**src/rtl/tiny_core_if.sv**
```systemverilog
// tiny_core_if: request/acknowledge memory bus between tiny_core and external memory
interface tiny_core_if #(
  parameter int DATA_W = 16,
  parameter int ADDR_W = 16
);
  logic              mem_req;
  logic              mem_we;
  logic [ADDR_W-1:0] mem_addr;
  logic [DATA_W-1:0] mem_wdata;
  logic [DATA_W-1:0] mem_rdata;
  logic              mem_ack;
  modport master (output mem_req, mem_we, mem_addr, mem_wdata, input mem_rdata, mem_ack);
  modport slave  (input mem_req, mem_we, mem_addr, mem_wdata, output mem_rdata, mem_ack);
endinterface

```
**src/rtl/tiny_core.sv**
```systemverilog
// tiny_core: multi-cycle CPU core with wait-state memory port; TINY_CORE_OUT_EN enables the OUT port
module tiny_core #(
  parameter int DATA_W = 16,
  parameter int ADDR_W = 16
) (
  input  logic              clk,
  input  logic              rst,
  tiny_core_if.master       mem,
  output logic              out_valid,
  output logic [DATA_W-1:0] out_data,
  output logic [3:0]        flags,
  output logic              halted
);
  typedef enum logic [2:0] {IDLE, FETCH, EXEC, IMM, MEM, HALT} state_t;
  state_t            state, state_nx;
  logic [ADDR_W-1:0] pc;
  logic [9:0]        ir;
  logic [DATA_W-1:0] rf [8];
  logic [3:0]        op;
  logic [2:0]        rd, rs;
  logic [DATA_W-1:0] a, b, res, rf_wd;
  logic [DATA_W:0]   sum, dif;
  logic              ack, is_sub, c, v, rf_we, take;
  assign op     = ir[9:6];
  assign rd     = ir[5:3];
  assign rs     = ir[2:0];
  assign a      = rf[rd];
  assign b      = rf[rs];
  assign ack    = mem.mem_req && mem.mem_ack;
  assign sum    = {1'b0, a} + {1'b0, b};
  assign dif    = {1'b0, a} - {1'b0, b};
  assign is_sub = op == 4'h6 || op == 4'hA;
  assign res    = op == 4'h4 ? b :
                  op == 4'h5 ? sum[DATA_W-1:0] :
                  is_sub     ? dif[DATA_W-1:0] :
                  op == 4'h7 ? a & b :
                  op == 4'h8 ? a | b : a ^ b;
  assign c      = op == 4'h5 ? sum[DATA_W] : is_sub ? dif[DATA_W] : 1'b0;
  assign v      = op == 4'h5 ? (a[DATA_W-1] == b[DATA_W-1]) && (res[DATA_W-1] != a[DATA_W-1]) :
                  is_sub     ? (a[DATA_W-1] != b[DATA_W-1]) && (res[DATA_W-1] != a[DATA_W-1]) : 1'b0;
  assign take   = op == 4'hB || (op == 4'hC && flags[0]) || (op == 4'hD && flags[1]);
  assign rf_we  = (state == EXEC && op >= 4'h4 && op <= 4'h9) ||
                  (ack && (state == IMM || (state == MEM && op == 4'h2)));
  assign rf_wd  = state == EXEC ? res : mem.mem_rdata;
  assign mem.mem_req   = state == FETCH || state == IMM || state == MEM;
  assign mem.mem_we    = state == MEM && op == 4'h3;
  assign mem.mem_addr  = state != MEM ? pc : op == 4'h3 ? a[ADDR_W-1:0] : b[ADDR_W-1:0];
  assign mem.mem_wdata = mem.mem_we ? b : '0;
  assign halted        = state == HALT;
  // state register
  always_ff @(posedge clk or negedge rst)
    if (!rst) state <= IDLE;
    else state <= state_nx;
  // next-state decode: memory states wait for ack, EXEC dispatches on opcode
  always_comb begin
    state_nx = state;
    case (state)
      IDLE:    state_nx = FETCH;
      FETCH:   state_nx = ack ? EXEC : FETCH;
      EXEC:    state_nx = op == 4'h1 ? IMM : (op == 4'h2 || op == 4'h3) ? MEM : op == 4'hF ? HALT : FETCH;
      IMM:     state_nx = ack ? FETCH : IMM;
      MEM:     state_nx = ack ? FETCH : MEM;
      default: state_nx = HALT;
    endcase
  end
  // program counter, instruction and flags; only the opcode/rd/rs bits of IR are kept
  always_ff @(posedge clk or negedge rst)
    if (!rst) begin
      pc    <= '0;
      ir    <= '0;
      flags <= '0;
    end else begin
      if (state == FETCH && ack) ir <= mem.mem_rdata[15:6];
      if ((state == FETCH || state == IMM) && ack) pc <= pc + 1'b1;
      else if (state == EXEC && take) pc <= b[ADDR_W-1:0];
      if (state == EXEC && op >= 4'h5 && op <= 4'hA) flags <= {res[DATA_W-1], v, c, res == '0};
    end
  // register file: single write port shared by ALU/MOV results and memory loads
  always_ff @(posedge clk or negedge rst)
    if (!rst) for (int i = 0; i < 8; i++) rf[i] <= '0;
    else if (rf_we) rf[rd] <= rf_wd;
`ifdef TINY_CORE_OUT_EN
  // output port: pulse valid the cycle after OUT executes, hold the data
  always_ff @(posedge clk or negedge rst)
    if (!rst) begin
      out_valid <= 1'b0;
      out_data  <= '0;
    end else begin
      out_valid <= state == EXEC && op == 4'hE;
      if (state == EXEC && op == 4'hE) out_data <= b;
    end
`else
  assign out_valid = 1'b0;
  assign out_data  = '0;
`endif
endmodule

```
**src/flat_wrapper.sv**
```systemverilog
// flat-port wrapper written by rule: the top's interface ports become plain ports
module tiny_core_flat 
#(
  parameter int DATA_W = 16,
  parameter int ADDR_W = 16
)
  (clk, rst, out_valid, out_data, flags, halted, mem_mem_req, mem_mem_we, mem_mem_addr, mem_mem_wdata, mem_mem_rdata, mem_mem_ack);
  tiny_core_if #(.DATA_W(DATA_W), .ADDR_W(ADDR_W)) mem_i ();
  input  logic clk;
  input  logic rst;
  output logic out_valid;
  output logic [DATA_W-1:0] out_data;
  output logic [3:0] flags;
  output logic halted;
  output wire logic [$bits(mem_i.mem_req)-1:0] mem_mem_req;
  output wire logic [$bits(mem_i.mem_we)-1:0] mem_mem_we;
  output wire logic [$bits(mem_i.mem_addr)-1:0] mem_mem_addr;
  output wire logic [$bits(mem_i.mem_wdata)-1:0] mem_mem_wdata;
  input wire logic [$bits(mem_i.mem_rdata)-1:0] mem_mem_rdata;
  input wire logic [$bits(mem_i.mem_ack)-1:0] mem_mem_ack;
  assign mem_mem_req = mem_i.mem_req;
  assign mem_mem_we = mem_i.mem_we;
  assign mem_mem_addr = mem_i.mem_addr;
  assign mem_mem_wdata = mem_i.mem_wdata;
  assign mem_i.mem_rdata = mem_mem_rdata;
  assign mem_i.mem_ack = mem_mem_ack;
  tiny_core #(.DATA_W(DATA_W), .ADDR_W(ADDR_W)) u_core (.clk(clk), .rst(rst), .mem(mem_i), .out_valid(out_valid), .out_data(out_data), .flags(flags), .halted(halted));
endmodule
```
**config.mk**
```make
export PLATFORM = asap7
export DESIGN_NAME = tiny_core_flat
export DESIGN_NICKNAME = d
export VERILOG_FILES = /design/src/rtl/tiny_core_if.sv /design/src/rtl/tiny_core.sv /design/src/flat_wrapper.sv
export SDC_FILE = /design/constraint.sdc
export NUM_CORES = 1
export LEC_CHECK = 0
export ABC_CLOCK_PERIOD_IN_PS = 840
export BUFFER_PORTS_ARGS = -buffer_cell BUFx2_ASAP7_75t_R
export CAP_MARGIN = 20
export CORE_MARGIN = 1
export CORE_UTILIZATION = 55
export CORNER = TC
export DETAILED_ROUTE_END_ITERATION = 10
export PLACE_DENSITY = 0.78
export SLEW_MARGIN = 15
export SYNTH_ARGS = -nofsm -noshare
export SYNTH_HDL_FRONTEND = slang
export SYNTH_SLANG_ARGS = --single-unit
```
**constraint.sdc**
```tcl
# times in ps, capacitances in fF
create_clock -name clk -period 840 [get_ports clk]
set_input_delay 84 -clock clk [delete_from_list [all_inputs] [get_ports clk]]
set_output_delay 84 -clock clk [all_outputs]
set_load 3 [all_outputs]
```
==> results of run 1 <==
-- cell type report --
cell class | count | area [sq um]
fill | 1983 | 151.0
multi-input combinational | 1244 | 128.5
sequential | 161 | 61.03
tie | 178 | 7.786
timing repair buffer | 76 | 5.963
inverter | 122 | 5.395
tap | 142 | 4.141
clock buffer | 20 | 3.951
clock inverter | 12 | 1.793
-- worst paths after layout --
kind | from | endpoint | slack, ps | cells after the start
worst max-delay path | u_core.ir[2] | u_core.rf[10] | 108 | 16
min in group asynchronous | rst | u_core.flags[1] | 20 | 1
max in group asynchronous | rst | u_core.rf[39] | 647 | 2
worst min register to register | u_core.rf[84] | u_core.rf[84] | 67 | 1
worst max register to register | u_core.ir[2] | u_core.rf[10] | 108 | 16
worst min-delay path | mem_mem_rdata[15] | u_core.ir[9] | 18 | 2
-- per-layer routing --
layer | GRT usage | vias to the layer above
M7 | 0 | -
M3 | 0.2800 | 1465
M2 | 0.3357 | 9208
M1 | - | 5905
M6 | 0 | 0
M4 | 0.02516 | 133
M5 | 0.02708 | 0
-- cells by family after synthesis --
| group | Yosys count | share of synthesized area |
|---|---|---|
| other | 2 | 0.0004251 |
| AO/OA/AOI/OAI | 549 | 0.3027 |
| adder cells (fa/ha/maj) | 28 | 0.01856 |
| flip-flops | 161 | 0.2966 |
| AND/OR/NAND/NOR | 641 | 0.2831 |
| buffers and inverters | 253 | 0.07836 |
| XOR/XNOR | 26 | 0.02026 |
-- placed cells by master, fill, tap and decap left out, drive strengths merged, types with 18 or more instances in the layout --
cell,netlist,routed
OR3,88,88
NOR2,81,81
TIEHI,1,161
AO32,20,20
AND2,74,74
INV,122,131
OR4,18,18
OA211,123,123
AND3,35,35
NAND2,282,282
DFFASRHQN,161,161
AO21,107,107
OR2,22,22
BUF,131,96
AO22,19,19
OA21,178,178
MAJ,26,26
AOI21,24,24
-- per-stage QoR --
stage,worst slack (ps),hold slack (ps),std cells
6_report,107.9,17.57,1955
5_1_grt,93.14,13.05,1955
4_1_cts,121.2,15.37,1955
3_5_place_dp,128.6,65.40,1923
3_3_place_gp,135.7,65.31,1923
2_1_floorplan,199.9,61.02,1836
-- state kept, by name, indices dropped and copies added, names as in the netlist --
| signal | cells |
|---|---|
| u_core.flags | 4 |
| u_core.pc | 16 |
| u_core.state | 3 |
| u_core.rf | 128 |
| u_core.ir | 10 |
-- worst reg2reg max path, delay by kind of cell (launching register included) --
| kind | cells | stage delay, ps |
|---|---|---|
| simple gates | 3 | 168 |
| fa+ha+maj | 1 | 50 |
| compound gates | 9 | 284 |
| xor+xnor | 1 | 40 |
| buf+inv | 2 | 81 |
| flops | 1 | 88 |
==> flow_summary.ini, run 1 <==
[outcome]
status = complete, no violations

[logic_synthesis]
synthFlopType = DFFASRHQNx1
synth-seq-cells = 161
syn_area_sq_um = 205.8
synth_most_common_cell = NAND2x1
synth_top_area_frac = 0.2966
ys_top_cells_by_count = NAND2x1 (282), OA21x2 (178), DFFASRHQNx1 (161)
synth.distinct_cells = 46
synth_top_cells_by_area = DFFASRHQNx1 (30%), NAND2x1 (12%), OA21x2 (8.8%)
async_reset_ff_frac = 1.000
synth_top_area_cell = DFFASRHQNx1
yosysWarningCount = 1
synthCells = 1660
avgSynthCellArea_sq_um = 0.1240
ys_seq_area_frac = 0.2966

[floorplan]
start_util = 0.5568
die-area_sq_um = 455.5
num_rows = 71
io_pins = 75
die_w_microns = 21.34
die_h_microns = 21.34
fp.coreArea_sq_um = 369.6

[routing]
highest_layer = M5
routedWlPerCell_microns = 2.688
vias = 16710
wl_m2_microns = 1790
first_iter_violations = 375
vias_per_cell = 8.548
routed_wl_microns = 5256
drc_errors = 0
drtAntennaViolNets = 0
m4_length_microns = 767
dr_wl_m3_microns = 2587
first_pass_iters = 4

[sta]
tightest_slew_ps = 266.8
report.final.slew_viol_count = 0
maxSlewHeadroom = 0.1661
fmax_ghz = 1.366
setup_violations = 0
post-route-period-util = 0.8716
skew_ps = 7.429
fin_crit_ps = 732.1
fin_setup_tns_ps = 0
grt_setup_unrepaired = no
hold_violations = 0

[cells_and_area]
layout.nets = 1821
syn_to_final_growth_pct = 6.228
fin_area_sq_um = 218.6
n_antenna_cell = 0
postLayoutCoreUtil = 0.5915
drive_gt1_frac = 0.3210

[grt]
grt_pass1_wl_microns = 7950
track_usage = 0.1372
first_global_vias = 14380
gr-total-overflow = 0
grt_max_degree = 115

[critical_path]
crit_family = compound AO/OA/AOI/OAI gates
cp-start-kind = flop
arrival_ps = 800
critPathBufInv = 2
end_kind = flop
cp_slowest_cell = DFFASRHQNx1
critPathMaxStageDelay_ps = 88
required_ps = 908
crit_fanout = 20
path_cells = INVx2 > AND2x2 > OA211x2 > OR3x1 > FAx1 > INVx1 > AO21x1 > AND4x1 > OA31x2 > OA31x2 > XNOR2x2 > AOI21x1 > OA211x2 > OA21x2 > AO21x1 > OA21x2
worst-setup-path-type = reg -> reg

[placed_design]
gp_congestion = 0.6139
place_area_sq_um = 212.9
portBuffers = 57
dp_hpwl_microns = 3799

[clock_tree]
cts_buffer_depth = 2
cts-root-buf = BUFx4
cts_sinks = 161
postCtsSetupRepairBufs = 0
cts_max_level = 4
cts_tree = done
ctsHoldBuffers = 0
cts_buffers = 17
path_clk_slew_ps = 19
clock_latency_ps = 91
cts-resized-gates = 0

[flow_run]
drv_cap = 0

[hold_path]
hold_class = in -> reg
Power of run 1 is left out: the tool's default activity adds up to more than one toggle a clock period on the data nets, which glitch-free logic cannot reach.
==> run 2: changes to the inputs <==
--- a/config.mk
+++ b/config.mk
@@ -9,10 +9,10 @@
 export BUFFER_PORTS_ARGS = -buffer_cell BUFx2_ASAP7_75t_R
 export CAP_MARGIN = 20
 export CORE_MARGIN = 1
-export CORE_UTILIZATION = 55
+export CORE_UTILIZATION = 45
 export CORNER = TC
 export DETAILED_ROUTE_END_ITERATION = 10
-export PLACE_DENSITY = 0.78
+export PLACE_DENSITY = 0.67
 export SLEW_MARGIN = 15
 export SYNTH_ARGS = -nofsm -noshare
 export SYNTH_HDL_FRONTEND = slang
==> run 2 against run 1 <==
  * Non-clock buffer count up 7
  * Via count fell by 1.1%
  * Worst setup slack improved by 23 ps
  * Register-to-register slack gained 23 ps
  * Die area grew 20%
  * Worst hold slack got worse by 15 ps
  * Maximum frequency rose by 3.2%
  * First-iteration DRC count is 29% higher
  * Clock skew grew 7.6 ps
  * Routed wire length up 2.2%
  * Count of clock-buffer cells in the layout grew 3
  * Global-route usage fell by 2.1 points
==> flow_summary.ini, run 2 (synthesis results as in run 1) <==
[clock_tree]
cts_sinks = 161
cts_buffer_depth = 2
cts_tree = done
cts-resized-gates = 0
cts_max_level = 4
path_clk_slew_ps = 14
clock_latency_ps = 90
cts-root-buf = BUFx8
cts_buffers = 17
ctsHoldBuffers = 0
postCtsSetupRepairBufs = 0

[floorplan]
fp.coreArea_sq_um = 449.2
num_rows = 78
die_w_microns = 23.38
die-area_sq_um = 546.8
io_pins = 75
die_h_microns = 23.38
start_util = 0.4581

[critical_path]
cp-start-kind = flop
crit_fanout = 64
required_ps = 914
worst-setup-path-type = reg -> reg
r2r_cells = 18
arrival_ps = 784
r2r_slack_ps = 130
end_kind = flop

[sta]
maxSlewHeadroom = 0.2611
tightest_slew_ps = 236.5
skew_ps = 15.05
report.final.slew_viol_count = 0
post-route-period-util = 0.8448
hold_violations = 0
fin_setup_tns_ps = 0
fin_crit_ps = 709.6
setup_violations = 0
fmax_ghz = 1.409
grt_setup_unrepaired = no

[placed_design]
gp_congestion = 0.6240
place_inst = 1943
portBuffers = 57
dp_hpwl_microns = 3911
place_area_sq_um = 214.0

[grt]
gr-total-overflow = 0
grt_pass1_wl_microns = 8078
first_global_vias = 14240
grt_max_degree = 115
track_usage = 0.1158

[cells_and_area]
fin_area_sq_um = 221.0
final_cell_mix = NAND2x1 (282), OA21x2 (178), DFFASRHQNx1 (161), TIEHIx1 (161), OA211x2 (123)
mostFrequentLayoutCell = NAND2x1
regMostFlops = u_core.rf
drive_gt1_frac = 0.3233
layout.cells.non_filler = 1975
largest_reg_flops = 128
syn_to_final_growth_pct = 7.418
reg_top3 = u_core.rf (128), u_core.pc (16), u_core.ir (10)
n_antenna_cell = 0
layout.nets = 1828

[routing]
dr_wl_m3_microns = 2601
routed_wl_microns = 5373
drtAntennaViolNets = 0
first_pass_iters = 4
drc_errors = 0
m4_length_microns = 707
vias_per_cell = 8.371
vias = 16530
wl_m2_microns = 1946
first_iter_violations = 484
routedWlPerCell_microns = 2.721

[outcome]
status = complete, no violations

[flow_run]
drv_cap = 0

[hold_path]
hold_class = in -> async
run 2: cell count changes in the layout (fill, tap and decap cells not counted), moves of 2 or more:
cell	delta
BUFx3	+5
BUFx16f	+16
CKINVDCx5p33	-2
BUFx2	+4
BUFx10	-15
run 2: metal layers:
layer / up-vias / GRT usage / share of wire
M3: 1233 / 0.2287 / 0.48
M5: 2 / 0.02187 / 0.022
M6: 0 / 0 / 0
M2: 9277 / 0.2798 / 0.36
M4: 102 / 0.03557 / 0.13
M7: - / 0 / 0
M1: 5919 / - / -
run 2: critical path: stages, from the launching register on:
cell and delay (ps):
DFFASRHQNx1 107, BUFx10 59, NAND2x1 14, OA211x2 39
OR3x1 29, AND2x2 31, NAND2x1 24, INVx2 19
FAx1 25, INVx1 23, OA211x2 39, OA211x2 37
AO221x2 44, AOI221x1 33, NOR3x1 25, OR5x1 55
AND3x1 22, AO21x2 35, OA21x2 30
run 2: layout make-up:
class / count / area (sq um)
tie: 178 / 7.786
fill: 2401 / 228.2
tap: 156 / 4.549
clock inverter: 8 / 0.6707
sequential: 161 / 61.03
clock buffer: 23 / 5.978
timing repair buffer: 83 / 7.100
inverter: 122 / 5.395
multi-input combinational: 1244 / 128.5
run 2: path summary, 6_finish.rpt:
kind,endpoint,startpoint
setup / recovery,u_core.rf[110],u_core.ir[0]
setup reg to reg,u_core.rf[110],u_core.ir[0]
max in group asynchronous,u_core.rf[75],rst
min in group clk,u_core.ir[7],mem_mem_rdata[13]
hold / removal,u_core.rf[4],rst
hold reg to reg,u_core.rf[83],u_core.rf[83]
run 2: per-stage QoR:
step / hold slack, ps / util / setup WS (ps)
after global placement: 65.74 / 0.4763 / 148.8
after floorplan: 61.02 / - / 199.9
after detailed placement: 65.54 / 0.4763 / 140.8
after CTS: 18.27 / 0.4911 / 133.2
final: 2.320 / 0.4921 / 130.4
after global routing: 4.924 / 0.4921 / 108.5
Power of run 2 is left out for the same reason.
==> run 3: changes to the inputs <==
--- a/config.mk
+++ b/config.mk
@@ -5,14 +5,14 @@
 export SDC_FILE = /design/constraint.sdc
 export NUM_CORES = 1
 export LEC_CHECK = 0
-export ABC_CLOCK_PERIOD_IN_PS = 840
+export ABC_CLOCK_PERIOD_IN_PS = 650
 export BUFFER_PORTS_ARGS = -buffer_cell BUFx2_ASAP7_75t_R
 export CAP_MARGIN = 20
 export CORE_MARGIN = 1
 export CORE_UTILIZATION = 45
 export CORNER = TC
 export DETAILED_ROUTE_END_ITERATION = 10
-export PLACE_DENSITY = 0.67
+export PLACE_DENSITY = 0.69
 export SLEW_MARGIN = 15
 export SYNTH_ARGS = -nofsm -noshare
 export SYNTH_HDL_FRONTEND = slang
==> constraint.sdc (replaced) <==
# times in ps, capacitances in fF
create_clock -name clk -period 650 [get_ports clk]
set_input_delay 65 -clock clk [delete_from_list [all_inputs] [get_ports clk]]
set_output_delay 65 -clock clk [all_outputs]
set_load 3 [all_outputs]
==> run 3 against run 2 <==
  * Count of clock-buffer cells in the layout decreased by 1
  * Maximum frequency increased by 10%
  * Worst hold slack got worse by 0.33 ps
==> flow_summary.ini, run 3 (synthesis results as in run 1) <==
[hold_path]
hold_class = in -> reg
min-delay-start = mem_mem_rdata[9]
hold_path_depth = 2

[clock_tree]
cts_buffers = 17
cts_sinks = 161
cts_max_level = 4
clock_latency_ps = 91
cts_buffer_depth = 2
cts-root-buf = BUFx8
cts_tree = done
path_clk_slew_ps = 14

[outcome]
status = complete, no violations

[cells_and_area]
mostFrequentLayoutCell = NAND2x1
drive_gt1_frac = 0.3414
multi_input_area_sq_um = 128.7
fill_cells = 2283
largest_reg_flops = 128
layout.nets = 1865
layout.cells.non_filler = 2013
final_cell_mix = NAND2x1 (282), OA21x2 (178), DFFASRHQNx1 (161), TIEHIx1 (161), OA211x2 (123)
seq_area_sq_um = 61.03
syn_to_final_growth_pct = 9.877
reg_top3 = u_core.rf (128), u_core.pc (16), u_core.ir (10)
n_antenna_cell = 0
regMostFlops = u_core.rf

[grt]
first_global_vias = 14430
grt_pass1_wl_microns = 8156
grt_max_degree = 96
gr-total-overflow = 0
track_usage = 0.1164

[sta]
report.final.slew_viol_count = 0
grt_setup_unrepaired = yes
maxSlewHeadroom = 0.4167
hold_violations = 0
post-route-period-util = 0.9918
tightest_slew_ps = 186.7
fmax_ghz = 1.551
setup_violations = 0
skew_ps = 18.11
timing.final.ws_setup_ps = 5.321
fin_crit_ps = 644.7

[floorplan]
io_pins = 75
num_rows = 78
fp.coreArea_sq_um = 449.2
die_h_microns = 23.38
start_util = 0.4581
die_w_microns = 23.38
die-area_sq_um = 546.8

[placed_design]
portBuffers = 57
gp_congestion = 0.6251
place_inst = 1971
dp_hpwl_microns = 4021
pre_cts_slack_ps = 20.22

[critical_path]
r2r-start = u_core.ir[3]
required_ps = 720
worst-setup-path-type = reg -> reg
crit_fanout = 33
arrival_ps = 715
r2r_cells = 15
cp-start-kind = flop
end_kind = flop
startpoint = u_core.ir[3]

[routing]
drc_errors = 0
vias = 16800
first_iter_violations = 388
vias_per_cell = 8.346
routed_wl_microns = 5413
first_pass_iters = 4
routedWlPerCell_microns = 2.689
drtAntennaViolNets = 0

[flow_run]
drv_cap = 0
==> run 3: worst paths after layout <==
check                            endpoint  slack [ps]
setup / recovery           u_core.rf[110]           5
hold / removal               u_core.ir[3]           2
min in group asynchronous    u_core.rf[4]           6
setup reg to reg           u_core.rf[110]           5
max in group asynchronous   u_core.rf[73]         507
hold reg to reg             u_core.rf[84]          66
==> run 3: routing by layer <==
layer,vias to the layer above,routed length [microns],global-route usage
M1,5993,-,-
M2,9405,1958,0.2830
M3,1314,2655,0.2335
M4,84,695,0.02711
M5,2,94,0.02281
M6,2,0,0
M7,-,9,0.001829
==> run 3: what timing repair did <==
| action | in CTS | in global routing |
|---|---|---|
| endpoints found under the hold margin | 0 | 22 |
| setup buffers | 0 | 6 |
| gates resized for setup | 0 | 9 |
| setup endpoints to repair | 0 | 49 |
| hold buffers | 0 | 1 |
==> run 3: metrics by stage <==
step	hold slack [ps]	util	setup TNS, ps	instance area (sq um)
final	1.989	0.5033	0	226.1
after global routing	0.3947	0.5033	-4.347	226.1
after CTS	1.005	0.4991	0	224.2
after detailed placement	65.53	0.4831	0	217.0
after global placement	65.48	0.4831	0	217.0
after floorplan	43.84	-	0	213.5
==> run 3: layout make-up <==
class / instances / area share
multi-input combinational: 1244 / 0.5693
sequential: 161 / 0.2699
timing repair buffer: 120 / 0.05036
tie: 178 / 0.03443
clock buffer: 22 / 0.02702
inverter: 122 / 0.02392
tap: 156 / 0.02012
clock inverter: 10 / 0.004901
==> run 3: worst max-delay path: stages, from the launching register on <==
cell and delay [ps]:
DFFASRHQNx1 72, BUFx10 39, BUFx6f 35, NAND2x1 11, OA211x2 42, OR3x1 45, AO22x1 39, OA211x2 45
OA211x2 36, AO221x2 43, AOI221x1 31, NOR3x1 24, OR5x1 55, AND3x1 22, AO21x2 36, OA21x2 30
Power of run 3 is left out for the same reason.
